### config.mk
export PLATFORM = asap7
export DESIGN_NAME = yutorina_bus_arbiter
export DESIGN_NICKNAME = d
export VERILOG_FILES = /design/src/rtl/yutorina_bus_arbiter.sv
export SDC_FILE = /design/constraint.sdc
export NUM_CORES = 1
export LEC_CHECK = 0
export ABC_CLOCK_PERIOD_IN_PS = 270
export BUFFER_PORTS_ARGS = -buffer_cell BUFx2_ASAP7_75t_R
export CAP_MARGIN = 20
export CELL_PAD_IN_SITES_DETAIL_PLACEMENT = 1
export CELL_PAD_IN_SITES_GLOBAL_PLACEMENT = 2
export CORE_MARGIN = 1.2
export CORE_UTILIZATION = 39
export CORNER = BC
export DETAILED_ROUTE_END_ITERATION = 10
export PLACE_DENSITY_LB_ADDON = 0.2
export SETUP_SLACK_MARGIN = 30.0
export SKIP_LAST_GASP = 1
export SYNTH_ARGS = -nofsm -noshare
export SYNTH_HDL_FRONTEND = slang
export SYNTH_SLANG_ARGS = --single-unit
### constraint.sdc
# times in ps, capacitances in fF
create_clock -name clk -period 270 [get_ports clk]
set_clock_uncertainty 15 [all_clocks]
set_input_delay 54 -clock clk [delete_from_list [all_inputs] [get_ports clk]]
set_output_delay 54 -clock clk [all_outputs]
set_load 2 [all_outputs]
### src/rtl/yutorina_bus_arbiter.sv
// Four-master round-robin bus arbiter with active-low request/grant handshake.
// A bounded hold counter lets waiting masters preempt, but only at bus-cycle boundaries.
module yutorina_bus_arbiter #(
  parameter int unsigned HOLD_MAX = 16
) (
  input  logic       clk,
  input  logic       rst,
  input  logic [3:0] req_,
  input  logic [3:0] as_,
  output logic [3:0] grnt_,
  output logic [1:0] owner,
  output logic       busy
);

  localparam logic [7:0] HOLD_LIM = 8'(HOLD_MAX);

  typedef enum logic {
    IDLE  = 1'b0,
    OWNED = 1'b1
  } state_t;

  state_t     state_reg, state_next;
  logic [1:0] last_reg, last_next;
  logic [1:0] owner_reg, owner_next;
  logic [3:0] grnt_reg, grnt_next;
  logic [7:0] cnt_reg, cnt_next;
  logic       busy_reg;

  logic [3:0] req;
  logic [1:0] cand_idx [4];
  logic [3:0] cand_req;
  logic       other_found, any_found, preempt;
  logic [1:0] other_idx, any_idx;

  assign req = ~req_;

  // Candidate slot gi holds master (last + gi + 1) mod 4; slot 3 is last itself.
  genvar gi;
  generate
    for (gi = 0; gi < 4; gi++) begin : g_cand
      assign cand_idx[gi] = last_reg + 2'(gi + 1);
      assign cand_req[gi] = req[cand_idx[gi]];
    end
  endgenerate

  // In OWNED, last equals owner, so the first three slots are exactly the non-owners.
  always_comb begin
    other_found = 1'b0;
    other_idx   = last_reg;
    for (int i = 0; i < 3; i++) begin
      if (!other_found && cand_req[i]) begin
        other_found = 1'b1;
        other_idx   = cand_idx[i];
      end
    end
    any_found = other_found | cand_req[3];
    any_idx   = other_found ? other_idx : last_reg;
  end

  assign preempt = (HOLD_LIM != 8'd0) && (cnt_reg == HOLD_LIM) &&
                   as_[owner_reg] && other_found;

  always_comb begin
    state_next = state_reg;
    last_next  = last_reg;
    owner_next = owner_reg;
    grnt_next  = grnt_reg;
    cnt_next   = cnt_reg;
    case (state_reg)
      IDLE: begin
        grnt_next = 4'b1111;
        if (any_found) begin
          state_next = OWNED;
          last_next  = any_idx;
          owner_next = any_idx;
          grnt_next  = ~(4'b0001 << any_idx);
          cnt_next   = 8'd0;
        end
      end
      OWNED: begin
        if (!req[owner_reg] || preempt) begin
          // Release takes priority over preemption; both hand over without an idle cycle.
          if (other_found) begin
            last_next  = other_idx;
            owner_next = other_idx;
            grnt_next  = ~(4'b0001 << other_idx);
          end else begin
            state_next = IDLE;
            grnt_next  = 4'b1111;
          end
          cnt_next = 8'd0;
        end else if (other_found && (cnt_reg < HOLD_LIM)) begin
          cnt_next = cnt_reg + 8'd1;
        end
      end
      default: begin
        state_next = IDLE;
        grnt_next  = 4'b1111;
      end
    endcase
  end

  always_ff @(posedge clk or negedge rst) begin
    if (!rst) begin
      state_reg <= IDLE;
      last_reg  <= 2'd3;
      owner_reg <= 2'd0;
      grnt_reg  <= 4'b1111;
      cnt_reg   <= 8'd0;
      busy_reg  <= 1'b0;
    end else begin
      state_reg <= state_next;
      last_reg  <= last_next;
      owner_reg <= owner_next;
      grnt_reg  <= grnt_next;
      cnt_reg   <= cnt_next;
      busy_reg  <= ~&grnt_next;
    end
  end

  assign grnt_ = grnt_reg;
  assign owner = owner_reg;
  assign busy  = busy_reg;

endmodule

==> impl_metrics.tcl <==
set metrics [dict create \
    finalCriticalPeriod_ps 232.9 \
    drt-initial-drc-count 65 \
    die-height_um 9.322 \
    clock-sinks 18 \
    place.gp.congestion 0.5179 \
    path_buf_inv 1 \
    critPathMaxStageDelay_ps 61 \
    grt_util_m3_pct 13.70 \
    setup_viol 0 \
    wl_per_cell_um 1.844 \
    grt_overflow 0 \
    hold_viol_final 0 \
    async_reset_ff_share_pct 100.0 \
    cp-start-kind "flop" \
    dieArea_um2 86.90 \
    r2r-start "last_reg[0]" \
    yosys.area_share.xor_xnor_pct 0 \
    r2r-end "cnt_reg[3]" \
    drt_wl_total_um 415 \
    final_max_slew_viol_count 0 \
    grt_use_m4_pct 1.259 \
    grt_busiest_layer "M3" \
    path_class "flop to flop" \
    fin_nets 186 \
    utilization_pct 49.07 \
    synth_comb_area_leader "compound AO/OA/AOI/OAI gates" \
    clk_pin_slew_ps 26 \
    synthSimpleGateAreaFrac_pct 28.39 \
    multi_input_area_um2 10.80 \
    grt_setup_unrepaired "no" \
    synth_seq_cells 18 \
    yosys_warnings 1 \
    synth_cell_type_count 28 \
    drv_cap 0 \
    r2r_cells 6 \
    grt_pass1_vias 1486 \
    syn2layout_area_growth_pct 21.53 \
    ios 17 \
    io_buffers 16 \
    worst_setup_path_end_kind "flop" \
    vias 1474 \
    dp_hpwl_um 326.7 \
    cp_top_family "simple AND/OR/NAND/NOR gates" \
    hp-class "input pin to asynchronous set/reset pin" \
    worstPathArrival_ps 239 \
    synth_cells 136 \
    syn_area_um2 18.69 \
    drc_errors 0 \
    die_w_um 9.322 \
    worstPathMaxFanout 6 \
    seq_area_frac_synth_pct 36.51 \
    relSlewSlack_pct 77.50 \
    drtAntennaViolNets 0 \
    grt_max_degree 19 \
    crit_chain "BUFx3, OR4x1, AND2x2, AO32x1, OR3x1, NAND3x1" \
    synth-compound-area-share_pct 29.10 \
    largest_reg_flops 8 \
    rows 25 \
    cts_tree "built" \
    synth_ff_type "DFFASRHQNx1" \
    grtUsagem2_pct 11.54 \
    avgSynthCellArea_um2 0.1374 \
    clkLatencyLatePin_ps 35 \
    outcome "completed" \
    vias_per_cell 6.551 \
    reg2reg_slack_ps 37 \
    power_leakage_nw 10.89 \
    start_util_pct 40.38 \
    crit_required_ps 276 \
    cts_buffers 3 \
    power_density_mw_per_mm2 27710 \
    cts.path.max_buffers 2 \
    critPathSlowestCell "DFFASRHQNx1" \
    min_period_over_period_pct 86.25 \
    core_area_um2 46.29 \
    h-tree-depth 1 \
    clock-root-buffer "BUFx2" \
    grt_pass1_wl_um 665 \
    regArea_um2 6.823 \
    grt_usage_pct 5.977 \
    fin_tns_setup_ps 0 \
    n_fill_cell 330 \
    diodes 0 \
    fmaxAchievable_mhz 4294 \
    drive_gt1_share_pct 34.29 \
    vdd_ir_drop_max_v 0.004159 \
    tightest_slew_ps 72.00 \
    dr.pass1.iters 2 \
    synthAdderAreaFrac_pct 0 \
]
-- worst max-delay path by stage --
stage / from / end / slack (ps) / cells after the start
2_1_floorplan: last_reg[0] / grnt_[1] / 53 / 6
3_3_place_gp: req_[0] / grnt_[3] / 33 / 7
3_5_place_dp: req_[0] / grnt_[0] / 30 / 7
4_1_cts: last_reg[0] / cnt_reg[2] / 34 / 6
5_1_grt: last_reg[0] / cnt_reg[2] / 30 / 6
6_report: last_reg[0] / cnt_reg[3] / 37 / 6
-- metrics by stage --
stage	instance area (µm²)	hold WS [ps]	cells	setup WS, ps	total power [mW]
after floorplan	19.44	13.21	153	52.72	0.4951
after CTS	22.32	10.42	222	34.25	0.6136
after global placement	21.93	24.66	218	33.11	0.5437
final	22.72	10.98	225	37.12	0.6293
after detailed placement	21.93	25.78	218	30.48	0.5494
after global routing	22.72	9.435	225	29.87	0.6551
-- routing by layer --
metal	wire (µm)	part of all wire, %
M6	0	0
M4	24	5.8
M3	228	55
M5	18	4.3
M7	0	0
M2	144	35
-- cell usage after synthesis (all sizes together), types with 2 or more instances --
cell	instances	area share, %
DFFASRHQN	18	37
AO21	5	2.3
AND5	3	1.9
OA21	5	2.7
OR3	10	4.7
OR2	4	1.9
BUF	2	1.2
AND4	4	2.2
OAI21	5	3.1
NOR2	8	3.7
OR4	3	1.6
NAND2	7	3.3
AO211	2	2.5
NAND3	3	2.6
AOI21	3	1.9
INV	19	4.6
AND3	8	3.7
OA31	5	5.9
AND2	6	2.8
OA211	8	5.0
AO221	3	2.3
-- power by group --
part           internal (mW)  leakage (nW)  switching (mW)
Sequential             0.134          2.06          0.0343
Combinational          0.190          8.55           0.205
Clock                 0.0317         0.283          0.0346
Total                  0.356          10.9           0.274
-- layout by cell type (no fill, tap or decap), drive strengths merged, types with 2 or more instances in the layout --
master     Yosys  routed
AND2           6       6
AND3           8       8
AND4           4       4
AND5           3       3
AO21           5       5
AO211          2       2
AO221          3       3
AOI21          3       3
BUF            2      24
DFFASRHQN     18      18
INV           19      19
NAND2          7       7
NAND3          3       3
NOR2           8       8
OA21           5       5
OA211          8       8
OA31           5       5
OAI21          5       5
OR2            4       4
OR3           10      10
OR4            3       3
TIEHI          1      18
-- final cells by class --
class / count / share of cell area, %
Inverter: 19 / 3.851
Multi-Input combinational cell: 96 / 47.56
Tie cell: 18 / 3.466
Sequential cell: 18 / 30.04
Tap cell: 50 / 6.418
Clock buffer: 4 / 1.733
Timing Repair Buffer: 20 / 6.932
-- repair_timing --
item,in CTS,in global routing
endpoints found under the setup margin,0,7
gates resized for setup,0,2
hold buffers,0,0
setup buffers,0,3
-- cell families after synthesis --
group                  count (synthesis)
and+or+nand+nor                       56
buffers and inverters                 21
other                                  1
DFF                                   18
AOI/OAI and AO/OA                     40
Power figures use the tool's default switching activity.
